File: src/rtl/i2s_mic_rx.sv
`default_nettype none
// +--------------------------------------------------------------------------+
// | Module   : i2s_mic_rx                                                    |
// | Purpose  : I2S receive master for the microphone path; drives ws and     |
// |            deserialises sd into stereo left/right sample pairs.          |
// | Revision : 1.0  initial release                                          |
// +--------------------------------------------------------------------------+
module i2s_mic_rx #(
  parameter int SLOT_W = 16,
  parameter int DATA_W = 16
) (
  input  logic              clk,
  input  logic              reset,
  input  logic              sck,
  input  logic              sd,
  output logic              ws,
  output logic [DATA_W-1:0] left_data,
  output logic [DATA_W-1:0] right_data,
  output logic              valid
);

  localparam int                 c_cnt_w     = $clog2(2 * SLOT_W);
  localparam logic [c_cnt_w-1:0] c_last      = c_cnt_w'(2 * SLOT_W - 1);
  localparam logic [c_cnt_w-1:0] c_slot      = c_cnt_w'(SLOT_W);
  localparam logic [c_cnt_w-1:0] c_data      = c_cnt_w'(DATA_W);
  localparam logic [c_cnt_w-1:0] c_data_last = c_cnt_w'(DATA_W - 1);

  logic               r_sck_q;
  logic [c_cnt_w-1:0] r_bit_cnt;
  logic [DATA_W-1:0]  r_shreg;
  logic [DATA_W-1:0]  r_left_hold;
  logic               r_left_ok;

  logic               w_rise;
  logic               w_fall;
  logic [c_cnt_w-1:0] w_cnt_next;
  logic [c_cnt_w-1:0] w_p;
  logic               w_right;
  logic [c_cnt_w-1:0] w_slot;
  logic [DATA_W:0]    w_shift_full;
  logic [DATA_W-1:0]  w_word;

  // The bit sampled on a rise belongs to the previous counter position (I2S one-bit delay).
  always_comb begin
    w_rise       = sck & ~r_sck_q;
    w_fall       = ~sck & r_sck_q;
    w_cnt_next   = (r_bit_cnt == c_last) ? '0 : r_bit_cnt + c_cnt_w'(1);
    w_p          = (r_bit_cnt == '0) ? c_last : r_bit_cnt - c_cnt_w'(1);
    w_right      = (w_p >= c_slot);
    w_slot       = w_right ? (w_p - c_slot) : w_p;
    w_shift_full = {r_shreg, sd};
    w_word       = w_shift_full[DATA_W-1:0];
  end

  always_ff @(posedge clk or posedge reset) begin
    if (reset) begin
      r_sck_q     <= 1'b0;
      r_bit_cnt   <= '0;
      ws          <= 1'b0;
      r_shreg     <= '0;
      r_left_hold <= '0;
      r_left_ok   <= 1'b0;
      left_data   <= '0;
      right_data  <= '0;
      valid       <= 1'b0;
    end else begin
      r_sck_q <= sck;
      valid   <= 1'b0;
      if (w_fall) begin
        r_bit_cnt <= w_cnt_next;
        ws        <= (w_cnt_next >= c_slot);
      end
      if (w_rise) begin
        if (w_slot < c_data) begin
          r_shreg <= w_word;
        end
        // A right word only publishes when a matching left word precedes it.
        if (w_slot == c_data_last) begin
          if (!w_right) begin
            r_left_hold <= w_word;
            r_left_ok   <= 1'b1;
          end else if (r_left_ok) begin
            left_data  <= r_left_hold;
            right_data <= w_word;
            valid      <= 1'b1;
            r_left_ok  <= 1'b0;
          end
        end
      end
    end
  end

endmodule
`default_nettype wire

File: config.mk
export PLATFORM = ihp-sg13g2
export DESIGN_NAME = i2s_mic_rx
export DESIGN_NICKNAME = d
export VERILOG_FILES = /design/src/rtl/i2s_mic_rx.sv
export SDC_FILE = /design/constraint.sdc
export NUM_CORES = 1
export LEC_CHECK = 0
export BUFFER_PORTS_ARGS = -buffer_cell sg13g2_buf_2
export CORE_MARGIN = 25
export CORE_UTILIZATION = 40
export CTS_CLUSTER_DIAMETER = 120
export DETAILED_ROUTE_END_ITERATION = 7
export PLACE_DENSITY_LB_ADDON = 0.12
export REMOVE_ABC_BUFFERS = 1
export SLEW_MARGIN = 25
export SYNTH_ARGS = -nofsm -noshare
export SYNTH_HDL_FRONTEND = slang
export SYNTH_SLANG_ARGS = --single-unit
export TNS_END_PERCENT = 1
File: constraint.sdc
create_clock -name clk -period 3.4 [get_ports clk]
set_input_delay 0.51 -clock clk [delete_from_list [all_inputs] [get_ports clk]]
set_output_delay 0.51 -clock clk [all_outputs]
set_load 0.005 [all_outputs]
File: ihp-sg13g2_excerpts/config.mk
# Some lines of ihp-sg13g2/config.mk
# A value set with ?= is a default, which the design's own settings replace.
export DONT_USE_CELLS += \
sg13g2_lgcp_1 \
sg13g2_sighold \
sg13g2_slgcp_1 \
sg13g2_dfrbp_2
export IO_PLACER_V ?= Metal2
export IO_PLACER_H ?= Metal3
export MIN_ROUTING_LAYER    ?= Metal2
export MAX_ROUTING_LAYER    ?= Metal5
File: ihp-sg13g2_excerpts/tech.lef
# Some lines of ihp-sg13g2/lef/sg13g2_tech.lef
LAYER Metal1
  TYPE ROUTING ;
  DIRECTION HORIZONTAL ;
  PITCH 0.42 ;
  WIDTH 0.16 ;
END Metal1
LAYER Metal2
  TYPE ROUTING ;
  DIRECTION VERTICAL ;
  PITCH 0.48 ;
  WIDTH 0.20 ;
END Metal2
LAYER Metal3
  TYPE ROUTING ;
  DIRECTION HORIZONTAL ;
  PITCH 0.42 ;
  WIDTH 0.20 ;
END Metal3
LAYER Metal4
  TYPE ROUTING ;
  DIRECTION VERTICAL ;
  PITCH 0.48 ;
  WIDTH 0.20 ;
END Metal4
LAYER Metal5
  TYPE ROUTING ;
  DIRECTION HORIZONTAL ;
  PITCH 0.42 ;
  WIDTH 0.20 ;
END Metal5
# Some lines of ihp-sg13g2/lef/sg13g2_stdcell.lef
SITE CoreSite
  CLASS CORE ;
  SIZE 0.48 BY 3.78 ;
END CoreSite
File: ihp-sg13g2_excerpts/setRC.tcl
# Some lines of ihp-sg13g2/setRC.tcl
# Resistance in kohm and capacitance in pF, per um of wire. Final timing uses extracted values instead.
set_layer_rc -layer Metal2 -resistance 2.53519E-03 -capacitance 1.69121E-04
set_layer_rc -layer Metal3 -resistance 1.54329E-03 -capacitance 1.82832E-04
set_layer_rc -layer Metal4 -resistance 6.31424E-04 -capacitance 1.66454E-04
set_layer_rc -layer Metal5 -resistance 6.84051E-04 -capacitance 8.57431E-05
set_wire_rc -signal -resistance 2.07259E-03 -capacitance 1.73072E-04
set_wire_rc -clock -resistance 2.48603E-03 -capacitance 1.44812E-04
File: ihp-sg13g2_excerpts/cells.lib
/* Parts of the Liberty data used for synthesis and timing (excerpt, values as in the source).
   Cells: for some kinds of gate, the type with the most total area after synthesis of the first
   run. It also covers part of the worst setup path after synthesis of the first run. Delay tables
   are given for some arcs of that path, cut to the rows and columns near its slews and loads. Of an
   arc's conditions, only those that set its delay on the path are kept. Other cells, attributes and
   tables are omitted. */
/* ihp-sg13g2/lib/sg13g2_stdcell_typ_1p20V_25C.lib */
library (sg13g2_stdcell_typ_1p20V_25C) {
  delay_model : table_lookup;
  capacitive_load_unit (1,pf);
  leakage_power_unit : "1pW";
  time_unit : "1ns";
  voltage_unit : "1V";
  nom_temperature : 25;
  nom_voltage : 1.2;
  operating_conditions (sg13g2_stdcell_typ_1p20V_25C) {
    process : 1;
    temperature : 25;
    voltage : 1.2;
  }
  lu_table_template (TIMING_DELAY_7x7ds1) {
    variable_1 : input_net_transition;
    variable_2 : total_output_net_capacitance;
  }
  cell (sg13g2_buf_8) {
    area : 23.5872;
    cell_leakage_power : 692.69;
    pin (X) {
      direction : "output";
      function : "A";
      timing () {
        related_pin : "A";
        timing_sense : positive_unate;
        timing_type : combinational;
        cell_fall (TIMING_DELAY_7x7ds1) {
          index_1 ("0.0186, 0.0966, 0.174");
          index_2 ("0.001, 0.1872");
          values ( \
            "0.0630408, 0.128584", \
            "0.100198, 0.166951", \
            "0.124937, 0.193854" \
          );
        }
      }
    }
    pin (A) {
      direction : "input";
      capacitance : 0.00856578;
    }
  }
  cell (sg13g2_dfrbpq_1) {
    area : 48.9888;
    cell_leakage_power : 510.516;
    pin (Q) {
      direction : "output";
      function : "IQ";
    }
    pin (CLK) {
      direction : "input";
      capacitance : 0.00276968;
    }
    pin (D) {
      direction : "input";
      capacitance : 0.00141962;
    }
    pin (RESET_B) {
      direction : "input";
      capacitance : 0.00508666;
    }
    ff (IQ,IQN) {
      clear : "RESET_B'";
      clocked_on : "CLK";
      next_state : "D";
    }
  }
  cell (sg13g2_mux2_1) {
    area : 18.144;
    cell_leakage_power : 246.339;
    pin (X) {
      direction : "output";
      function : "(!S*A0)+(S*A1)";
      timing () {
        related_pin : "S";
        timing_sense : negative_unate;
        timing_type : combinational;
        when : "(A0 * !A1)";
        cell_rise (TIMING_DELAY_7x7ds1) {
          index_1 ("0.0186, 0.0966");
          index_2 ("0.001, 0.0234, 0.039");
          values ( \
            "0.115562, 0.184804, 0.228487", \
            "0.148863, 0.218209, 0.261906" \
          );
        }
      }
    }
    pin (A0) {
      direction : "input";
      capacitance : 0.00278055;
    }
    pin (A1) {
      direction : "input";
      capacitance : 0.00288461;
    }
    pin (S) {
      direction : "input";
      capacitance : 0.00505031;
    }
  }
  cell (sg13g2_nand4_1) {
    area : 10.8864;
    pin (Y) {
      direction : "output";
      function : "!(A*B*C*D)";
      timing () {
        related_pin : "D";
        timing_sense : negative_unate;
        timing_type : combinational;
        cell_fall (TIMING_DELAY_7x7ds1) {
          index_1 ("0.0186, 0.0966, 0.174");
          index_2 ("0.001, 0.0234");
          values ( \
            "0.0829563, 0.26089", \
            "0.108794, 0.289985", \
            "0.1265, 0.313436" \
          );
        }
      }
    }
    pin (A) {
      direction : "input";
      capacitance : 0.00287103;
    }
    pin (B) {
      direction : "input";
      capacitance : 0.00301034;
    }
    pin (C) {
      direction : "input";
      capacitance : 0.00302907;
    }
    pin (D) {
      direction : "input";
      capacitance : 0.00299934;
    }
  }
  cell (sg13g2_nor2b_2) {
    area : 12.7008;
    pin (Y) {
      direction : "output";
      function : "!(A+!B_N)";
      timing () {
        related_pin : "B_N";
        timing_sense : positive_unate;
        timing_type : combinational;
        cell_rise (TIMING_DELAY_7x7ds1) {
          index_1 ("0.0186, 0.0966, 0.174");
          index_2 ("0.001, 0.0468");
          values ( \
            "0.0785573, 0.213982", \
            "0.116584, 0.252127", \
            "0.14183, 0.278166" \
          );
        }
      }
    }
    pin (A) {
      direction : "input";
      capacitance : 0.00567165;
    }
    pin (B_N) {
      direction : "input";
      capacitance : 0.00268047;
    }
  }
}
After elaboration in Yosys (flattened, before gate mapping)
Index checks and enable logic that the tools add are counted.

word-level totals
  bits in registers = 72
  output and inout port bits = 34
  logic and storage cells = 35
  input bits = 4

operators by class
  magnitude comparators = 3
  multiplexer cells = 8
  equality and inequality tests = 2
  add/subtract/negate cells = 3
  bitwise operators = 5
  reductions and logical operators = 5

operators by type and width
  cell                 number
  $mux 5               3
  $ge 5x5->1 const B   2
  $add 5x1->5 const B  1
  $eq 5x4->1 const B   1
  $eq 5x5->1 const B   1
  $logic_not 5->1      1
  $lt 5x5->1 const B   1
  $mux 1               5
  $sub 5x1->5 const B  1
  $sub 5x5->5 const B  1
  $reduce_and 2->1     2
  $reduce_and 4->1     1
  $not 1->1            3
  $reduce_and 3->1     1
  $and 1x1->1          2

Depth between registers and ports, before layout
Gate-level depths: netlist of the first run.

  depth after elaboration = 7
  depth in mapped cells = 5
  gate-level depth less buffers = 3

Worst setup path before layout of the first run
Ideal clock, no wire load.

  path kind = input port to flip-flop
  from = input port sck
  to = register left_data[0]
  library setup time = 118 ps
  data required time = 3282 ps
  data arrival time = 1102 ps
  path buffers = 2
  setup slack = 2180 ps
  stages on the path = 5
  cell sequence = nor2b_2 > nand4_1 > buf_4 > buf_8 > mux2_1

between the ends
  word-level cells in the longest chain between the ends = 2

RTL lines
  item                               line  text
  start: declaration                 14    input logic sck,
  $and 1x1->1                        45    w_rise = sck & ~r_sck_q;
  $reduce_and 4->1 (no source line)  n/a
  end signal: assignment             83    left_data <= r_left_hold;
  end: declaration                   17    output logic [DATA_W-1:0] left_data,

No other way between the ends.
A chain may end at the register's enable or synchronous reset.

Worst setup path in the final report of the first run
  from = register r_bit_cnt[0]
  to = register left_data[4]

between the ends
  word-level cells in the longest chain between the ends = 6
  elaborated cells between the ends (all ways) = 8
  classes of those cells = 2 x add/sub; 1 x order compare; 1 x eq/ne; 2 x mux; 2 x reduce/logical

RTL lines
  item                                            line    text
  start: declaration                              29      logic [c_cnt_w-1:0] r_bit_cnt;
  start signal: assignment                        70      r_bit_cnt <= w_cnt_next;
  $sub 5x1->5 or $logic_not 5->1 (tied branches)  48      w_p = (r_bit_cnt == '0) ? c_last : r_bit_cnt - c_cnt_w'(1);
  $mux 5 (*)                                      48
  $sub 5x5->5 or $ge 5x5->1 (tied branches)       50, 49
  $mux 5                                          50      w_slot = w_right ? (w_p - c_slot) : w_p;
  $eq 5x4->1                                      78      if (w_slot == c_data_last) begin
  $reduce_and 4->1 (no source line) (*)           n/a

Mark *: on every way between the ends. The rest lies on a longest branch, timed or not.

Use of the excerpt's cells after synthesis of the first run
instances and area
  cell type                      number  area (um^2)
  dfrbpq_1                       71      3478.2
  mux2_1                         63      1143.1
  buf_8                          3       70.8
  nand4_1                        3       32.7
  nor2b_2                        1       12.7
  types not in the excerpt (12)  22      237.7
  all cells                      163     4975.1

Cell delays on the worst setup path before layout of the first run
Ideal clock, no wire load.

start of the path
  path kind = input port to flip-flop
  input arrival = 0.5100 ns

arc by arc
  cell type  pins      edge in and out  input transition (ns)  output load (pF)  cell delay (ns)  arrival at the output (ns)
  nor2b_2    B_N to Y  rise to rise     0.0000                 0.0190            0.1227           0.6327
  nand4_1    D to Y    rise to fall     0.0978                 0.0036            0.1297           0.7624
  buf_4      A to X    fall to fall     0.0862                 0.0403            0.1224           0.8848
  buf_8      A to X    fall to fall     0.0466                 0.0500            0.0938           0.9786
  mux2_1     S to X    fall to rise     0.0349                 0.0014            0.1238           1.1024

end of the path
  data arrival time = 1.1024 ns
  data required time = 3.2821 ns
  setup slack = 2.1797 ns

==> flow_summary.yaml, run 1 <==
timing:
  fmaxAchievable_mhz: 713.0
  final.min_clock_period_ns: 1.403
  min_period_over_period: 0.4125
  grt_setup_unrepaired: "no"
  drv_fanout: 1
  fin_hold_ws_ns: 0.2866
  fin_skew_ns: 0.001894
  tightest_slew_ns: 0.2749
  slew_headroom: 0.8904
  finalSetupViolCount: 0
  slew_viol_final: 0
  hold_viol_final: 0
  fin_tns_setup_ns: 0
final_layout:
  diodes: 0
  mostFrequentLayoutCells: "dfrbpq_1, mux2_1, buf_2"
  mostFrequentLayoutCell: "dfrbpq_1"
  drive_above_1_share: 0.2343
  fin_area_um2: 5775
  syn2layout_area_growth_pct: 16.08
  final_util: 0.4751
  multiInputGateArea_um2: 1354
  num-fill-cells: 684
  final_net_count: 236
  regArea_um2: 3478
logic_synthesis:
  synth_top_area_share: 0.6991
  ys_types: 17
  synth-warning-count: 1
  yosysTopAreaCell: "dfrbpq_1"
  seq_area_frac_synth: 0.6991
  avgSynthCellArea_um2: 30.52
  synth.area.top_cells: "dfrbpq_1, mux2_1, buf_8"
  syn-cell-area_um2: 4975
  synth-seq-cells: 71
  synth_cells: 163
detailed_routing:
  totalWireLength_um: 7095
  vias: 1456
  drc_errors: 0
  post_drt_wl_per_cell_um: 29.69
  viasPerCell: 6.092
  drt_pass1_iterations: 4
  ant_nets: 0
  drtIter0Drc: 78
setup_path:
  slowest_delay_ns: 0.23
  r2r-end: "left_data[4]$_DFFE_PP0P_"
  crit_chain: "nor4_2 > nand4_1 > buf_1 > buf_1 > mux2_1"
  cp-startpoint: "r_bit_cnt[0]$_DFFE_PP0P_"
  rrSetupSlack_ns: 2.00
  required_ns: 3.61
  slowest_stage: "dfrbpq_1"
  reg2reg_depth: 5
  crit_path_max_fanout: 8
  cp.arrival_ns: 1.62
  startpoint_type: "register"
  cpMostUsedCell: "buf_1"
  crit_path_end_kind: "register"
  timing.rr.start: "r_bit_cnt[0]$_DFFE_PP0P_"
  critPathKind: "register to register"
  cp-endpoint: "left_data[4]$_DFFE_PP0P_"
clocking:
  cts-root-buf: "buf_4"
  cts_resized: 0
  cts_buffers: 17
  hold_buffers: 0
  path_clk_slew_ns: 0.03
  post_cts.repair.setup_buffers: 0
  htree_levels: 4
  cts_tree: "done"
  clk_latency_ns: 0.33
  clk_path_buf_depth: 2
  cts.sinks: 71
power:
  vdd_drop_max_mv: 3.220
  power.density_nw_per_um2: 391.9
  p_leak_nw: 435.6
placement:
  dpl-instance-area_um2: 5334
  dpl.hpwl_um: 5197
  gp_congestion: 0.4878
  port_buffers: 37
floorplan:
  nWellTaps: 0
  num_rows: 29
  dieArea_um2: 26090
  core-area_um2: 12150
  die_h_um: 161.5
  start_util: 0.4093
  io_pins: 38
  dieWidth_um: 161.5
run:
  maxCapViolations: 0
run_status:
  outcome: "finished, violations left"
  violations: "max-fanout violations"
grt:
  grt_max_degree: 17
  grtUsageTotal: 0.04088
  overflow: 0
  antenna_found_initial: 0
  grt_pass1_vias: 1662
  grt_pass1_wl_um: 11400
hold_path:
  worstHoldPathType: "primary input to register"
==> per-layer routing <==
metal	GRT usage	wire length (µm)
Metal2	0.1048	3876
Metal3	0.06340	3194
Metal4	0	24
Metal5	0	0
==> cell type report <==
type	instances	area share
Timing Repair Buffer	57	0.08325
Clock inverter	9	0.008483
Inverter	4	0.003770
Clock buffer	17	0.06786
Multi-Input combinational cell	81	0.2344
Sequential cell	71	0.6023
==> cell usage after synthesis (all sizes together) <==
cell type   n
o21ai       1
mux2       63
nand2       1
nand4       3
dfrbpq     71
xor2        1
nand3       2
nor2b       2
nor4        1
buf         7
inv         4
nand2b      1
xnor2       4
and2        2
==> critical path: cells and delay by family, from the launching register on <==
kind	cells	cell delay (ns)
buffers and inverters	2	0.46
flip-flops	1	0.23
multiplexers	1	0.18
AND/OR/NAND/NOR	2	0.43
==> stage by stage <==
stage                     std cells  setup slack [ns]  power, mW
after global placement          213             1.743      1.688
after global routing            239             1.857      2.359
final                           239             1.997      2.263
after detailed placement        213             1.688      1.695
after CTS                       239             1.964      2.288
after floorplan                 156            0.9110      1.602
==> how the worst min path moves through the flow <==
stage / cells after the start / startpoint / endpoint
after detailed placement: 2 / r_left_ok$_DFFE_PP0P_ / r_left_ok$_DFFE_PP0P_
after global routing: 1 / sck / r_sck_q$_DFF_PP0_
after CTS: 1 / sck / r_sck_q$_DFF_PP0_
after floorplan: 2 / r_left_ok$_DFFE_PP0P_ / r_left_ok$_DFFE_PP0P_
after global placement: 2 / r_left_ok$_DFFE_PP0P_ / r_left_ok$_DFFE_PP0P_
final: 1 / sck / r_sck_q$_DFF_PP0_
==> registers in the layout, indices dropped and copies added, names as in the netlist <==
| register | count |
|---|---|
| left_data | 16 |
| r_left_hold | 16 |
| right_data | 16 |
| r_shreg | 15 |
| r_bit_cnt | 4 |
| r_left_ok | 1 |
| r_sck_q | 1 |
| valid | 1 |
| ws | 1 |
==> kinds of logic (layout without fill, tap and decap cells) <==
logic type	after synthesis	in the layout	synth area share
and+or+nand+nor	12	12	0.02589
DFF	71	71	0.6991
muxes	63	63	0.2298
AOI/OAI and AO/OA	1	1	0.001823
xor gates and xnor gates	5	5	0.01459
buffers and inverters	11	87	0.02881
==> where the power goes <==
group	total, mW	switching [mW]	internal, mW
clock network	0.587	0.225	0.362
logic	0.181	0.0581	0.123
registers	1.50	0.101	1.39
No activity file was read; power rests on OpenSTA's default activity.
==> inputs of run 2 (changes only) <==
==> constraint.sdc (replaced) <==
create_clock -name clk -period 1.47 [get_ports clk]
set_input_delay 0.2205 -clock clk [delete_from_list [all_inputs] [get_ports clk]]
set_output_delay 0.2205 -clock clk [all_outputs]
set_load 0.005 [all_outputs]
==> flow_summary.yaml, run 2 (synthesis gave the netlist of run 1 again) <==
setup_path:
  cpMostUsedCell: "buf_1"
  critPathKind: "primary input to register"
  cp.arrival_ns: 1.51
  required_ns: 1.69
  reg2reg_depth: 5
  slowest_delay_ns: 0.34
  cp_num_buf_inv: 4
  crit_path_max_fanout: 8
  r2r-end: "right_data[6]$_DFFE_PP0P_"
  crit_path_end_kind: "register"
  crit_chain: "dlygate4sd3_1 > buf_2 > nor2b_2 > nand4_1 > buf_1 > buf_1 > mux2_1"
  slowest_stage: "dlygate4sd3_1"
  timing.rr.start: "r_bit_cnt[0]$_DFFE_PP0P_"
  cpLargestDelayFamily: "buffers and inverters"
  startpoint_type: "primary input"
  rrSetupSlack_ns: 0.21
clocking:
  cts-root-buf: "buf_4"
  clk_path_buf_depth: 2
  path_clk_slew_ns: 0.03
  cts.sinks: 71
  cts_tree: "done"
  clk_latency_ns: 0.33
  cts_resized: 0
  htree_levels: 4
  post_cts.repair.setup_buffers: 0
  cts_buffers: 17
timing:
  min_period_over_period: 0.8796
  grt_setup_unrepaired: "no"
  slew_headroom: 0.8909
  fmaxAchievable_mhz: 773.4
  hold_viol_final: 0
  slew_viol_final: 0
  fin_skew_ns: 0.001957
  drv_fanout: 1
  final.min_clock_period_ns: 1.293
  tightest_slew_ns: 0.2735
  finalSetupViolCount: 0
hold_path:
  min_path_cells: 2
  worstHoldPathType: "primary input to register"
  holdPathEnd: "r_left_hold[0]$_DFFE_PP0P_"
  min-delay-start: "sd"
final_layout:
  syn2layout_area_growth_pct: 17.58
  diodes: 0
  reg_top3: "left_data (16), r_left_hold (16), right_data (16)"
  num-fill-cells: 663
  final_net_count: 242
  mostFrequentLayoutCells: "dfrbpq_1, mux2_1, buf_2"
  mostFrequentLayoutCell: "dfrbpq_1"
  drive_above_1_share: 0.2449
  multiInputGateArea_um2: 1354
  final_util: 0.4813
  finalNonFillerCells: 245
  regArea_um2: 3478
placement:
  dpl.hpwl_um: 5515
  post-place-cells: 218
  port_buffers: 37
  gp_congestion: 0.4889
run_status:
  outcome: "finished, violations left"
  violations: "max-fanout violations"
grt:
  grt_pass1_vias: 1631
  grt_pass1_wl_um: 11710
  grt_max_degree: 17
  antenna_found_initial: 0
  overflow: 0
  grtUsageTotal: 0.04225
floorplan:
  num_rows: 29
  io_pins: 38
  dieArea_um2: 26090
  nWellTaps: 0
  die_h_um: 161.5
  core-area_um2: 12150
  dieWidth_um: 161.5
  start_util: 0.4093
detailed_routing:
  drt_pass1_iterations: 3
  vias: 1439
  post_drt_wl_per_cell_um: 30.44
  viasPerCell: 5.873
  drtIter0Drc: 89
  totalWireLength_um: 7459
  drc_errors: 0
  ant_nets: 0
power:
  total_power_mw: 5.232
  vdd_drop_max_mv: 18.86
  p_leak_nw: 435.3
  power.density_nw_per_um2: 894.4
run:
  maxCapViolations: 0
[run 2: changes by cell type in the layout (fill, tap and decap cells not counted)]
cell,change
buf_1,+1
buf_2,+3
buf_8,+1
dlygate4sd3_1,+1
[run 2: power by group]
part | total, mW | switching (mW) | internal, mW
Combinational | 0.428 | 0.139 | 0.289
Clock | 1.35 | 0.511 | 0.838
Sequential | 3.46 | 0.229 | 3.23
Total | 5.23 | 0.878 | 4.35
[run 2: repair_timing]
action                     in CTS  in global routing
hold endpoints to repair        1                  0
setup endpoints to repair       0                  0
hold buffers                    1                  0
[run 2: per-stage QoR]
stage	cell area, µm²	setup slack [ns]	hold slack (ns)	setup TNS (ns)
2_1_floorplan	4854	-0.7736	0.2527	-39.25
3_3_place_gp	5385	0.2440	0.2903	0
3_5_place_dp	5392	0.1964	0.3003	0
4_1_cts	5850	0.1792	0.08967	0
5_1_grt	5850	0.1214	0.07892	0
6_report	5850	0.1770	0.09622	0
[run 2: metal layers]
layer | vias up | wire (µm) | global-route usage
Metal1 | 789 | - | -
Metal2 | 648 | 4362 | 0.1097
Metal3 | 2 | 3094 | 0.06447
Metal4 | 0 | 3 | 0
Metal5 | - | 0 | 0
[run 2: layout make-up]
cell class / count / share of cell area
Sequential cell: 71 / 0.5946
Inverter: 4 / 0.003722
Clock inverter: 9 / 0.008375
Timing Repair Buffer: 63 / 0.09491
Multi-Input combinational cell: 81 / 0.2314
Clock buffer: 17 / 0.06700
[run 2: worst max path at each step]
| stage | start | endpoint | slack [ns] | cells past startpoint |
|---|---|---|---|---|
| 2_1_floorplan | r_bit_cnt[0]$_DFFE_PP0P_ | left_data[0]$_DFFE_PP0P_ | -0.77 | 3 |
| 3_5_place_dp | sck | right_data[6]$_DFFE_PP0P_ | 0.20 | 6 |
| 6_report | sck | right_data[6]$_DFFE_PP0P_ | 0.18 | 7 |
| 3_3_place_gp | sck | right_data[6]$_DFFE_PP0P_ | 0.24 | 6 |
| 5_1_grt | r_bit_cnt[0]$_DFFE_PP0P_ | left_data[10]$_DFFE_PP0P_ | 0.12 | 5 |
| 4_1_cts | sck | right_data[6]$_DFFE_PP0P_ | 0.18 | 7 |
==> inputs of run 3 (changes only) <==
--- a/config.mk
+++ b/config.mk
@@ -8,6 +8,7 @@
 export BUFFER_PORTS_ARGS = -buffer_cell sg13g2_buf_2
 export CORE_MARGIN = 25
 export CORE_UTILIZATION = 40
+export CTS_BUF_LIST = sg13g2_buf_8
 export CTS_CLUSTER_DIAMETER = 120
 export DETAILED_ROUTE_END_ITERATION = 7
 export PLACE_DENSITY_LB_ADDON = 0.12
==> flow_summary.yaml, run 3 (synthesis gave the netlist of run 1 again) <==
run_status:
  outcome: "finished, violations left"
  violations: "max-fanout violations"
setup_path:
  crit_path_max_fanout: 8
  slowest_stage: "dfrbpq_1"
  reg2reg_depth: 5
  critPathKind: "register to register"
  cp.arrival_ns: 1.37
  timing.rr.start: "r_bit_cnt[0]$_DFFE_PP0P_"
  required_ns: 1.58
  cpMostUsedCell: "buf_1"
  cpLargestDelayFamily: "simple AND/OR/NAND/NOR gates"
  r2r-end: "right_data[6]$_DFFE_PP0P_"
  rrSetupSlack_ns: 0.21
  slowest_delay_ns: 0.22
  startpoint_type: "register"
  crit_chain: "nor4_2 > nand4_1 > buf_1 > buf_1 > mux2_1"
  cp_num_buf_inv: 2
  crit_path_end_kind: "register"
final_layout:
  mostFrequentLayoutCell: "dfrbpq_1"
  diodes: 0
  final_net_count: 241
  syn2layout_area_growth_pct: 17.43
  drive_above_1_share: 0.2459
  reg_top3: "left_data (16), r_left_hold (16), right_data (16)"
  mostFrequentLayoutCells: "dfrbpq_1, mux2_1, buf_2"
detailed_routing:
  viasPerCell: 5.898
  ant_nets: 0
  post_drt_wl_per_cell_um: 30.61
  drc_errors: 0
  totalWireLength_um: 7468
  drtIter0Drc: 89
  vias: 1439
  drt_pass1_iterations: 4
clocking:
  cts_tree: "done"
  clk_latency_ns: 0.22
  cts-root-buf: "buf_8"
  cts.sinks: 71
  cts_buffers: 17
  clk_path_buf_depth: 2
  htree_levels: 4
  post_cts.repair.setup_buffers: 0
  cts_resized: 0
  path_clk_slew_ns: 0.03
  hold_buffers: 0
hold_path:
  min-delay-start: "sck"
  worstHoldPathType: "primary input to register"
  min_path_cells: 1
  holdPathEnd: "r_sck_q$_DFF_PP0_"
floorplan:
  io_pins: 38
  dieArea_um2: 26090
  num_rows: 29
  die_h_um: 161.5
  dieWidth_um: 161.5
  start_util: 0.4093
  nWellTaps: 0
  core-area_um2: 12150
timing:
  slew_headroom: 0.8909
  grt_setup_unrepaired: "no"
  finalSetupViolCount: 0
  fin_hold_ws_ns: 0.1031
  min_period_over_period: 0.8573
  fin_tns_setup_ns: 0
  tightest_slew_ns: 0.2735
  final.min_clock_period_ns: 1.260
  hold_viol_final: 0
  fmaxAchievable_mhz: 793.5
  slew_viol_final: 0
  drv_fanout: 1
  fin_skew_ns: 0.002076
placement:
  dpl.hpwl_um: 5515
  gp_congestion: 0.4889
  port_buffers: 37
grt:
  grtUsageTotal: 0.04228
  grt_pass1_vias: 1627
  overflow: 0
  grt_pass1_wl_um: 11710
  grt_max_degree: 17
  antenna_found_initial: 0
run:
  maxCapViolations: 0
power:
  p_leak_nw: 436.1
  vdd_drop_max_mv: 13.95
  power.density_nw_per_um2: 899.2
-- run 3: cell count changes in the layout (fill, tap and decap cells not counted) --
cell | previous run | this run
buf_4 | 1 | 0
dlygate4sd3_1 | 1 | 0
buf_8 | 17 | 18
-- run 3: cell type report --
cell class | instances | area, µm²
fillers | 662 | 6312
multi-input cells | 81 | 1354
clock buffers | 17 | 401.0
inverters | 4 | 21.77
repair buffers | 62 | 538.9
clock inverters | 9 | 48.99
flip-flops and latches | 71 | 3478
-- run 3: worst max path at each step --
stage	from	end	slack, ns	depth (start not counted)
after global placement	sck	right_data[6]$_DFFE_PP0P_	0.24	6
final	r_bit_cnt[0]$_DFFE_PP0P_	right_data[6]$_DFFE_PP0P_	0.21	5
after global routing	r_bit_cnt[0]$_DFFE_PP0P_	left_data[10]$_DFFE_PP0P_	0.12	5
after detailed placement	sck	right_data[6]$_DFFE_PP0P_	0.20	6
after floorplan	r_bit_cnt[0]$_DFFE_PP0P_	left_data[0]$_DFFE_PP0P_	-0.77	3
after CTS	r_bit_cnt[0]$_DFFE_PP0P_	right_data[6]$_DFFE_PP0P_	0.19	5
-- run 3: worst reg2reg max path: cells and delay by family, from the launching register on --
family | cells | stage delay [ns]
simple gates | 2 | 0.39
mux | 1 | 0.18
flops | 1 | 0.22
buf+inv | 2 | 0.34
-- run 3: layer usage --
layer / GRT usage / up-vias / routed length, µm
Metal1: - / 786 / -
Metal2: 0.1097 / 649 / 4338
Metal3: 0.06461 / 4 / 3106
Metal4: 0 / 0 / 24
Metal5: 0 / - / 0
-- run 3: where the power goes --
group | switching (mW) | internal, mW
registers | 0.229 | 3.23
logic | 0.139 | 0.288
clock network | 0.511 | 0.858
total | 0.878 | 4.38
-- run 3: per-stage QoR --
| step | instances | area (µm²) | power, mW | setup slack, ns | utilization |
|---|---|---|---|---|---|
| finish | 244 | 5842 | 5.254 | 0.2098 | 0.4807 |
| global route | 244 | 5842 | 5.476 | 0.1231 | 0.4807 |
| CTS | 244 | 5842 | 5.306 | 0.1945 | 0.4807 |
| detailed placement | 218 | 5392 | 3.931 | 0.1964 | 0.4436 |
| global placement | 217 | 5385 | 3.906 | 0.2440 | 0.4431 |
| floorplan | 156 | 4854 | 3.705 | -0.7736 | - |
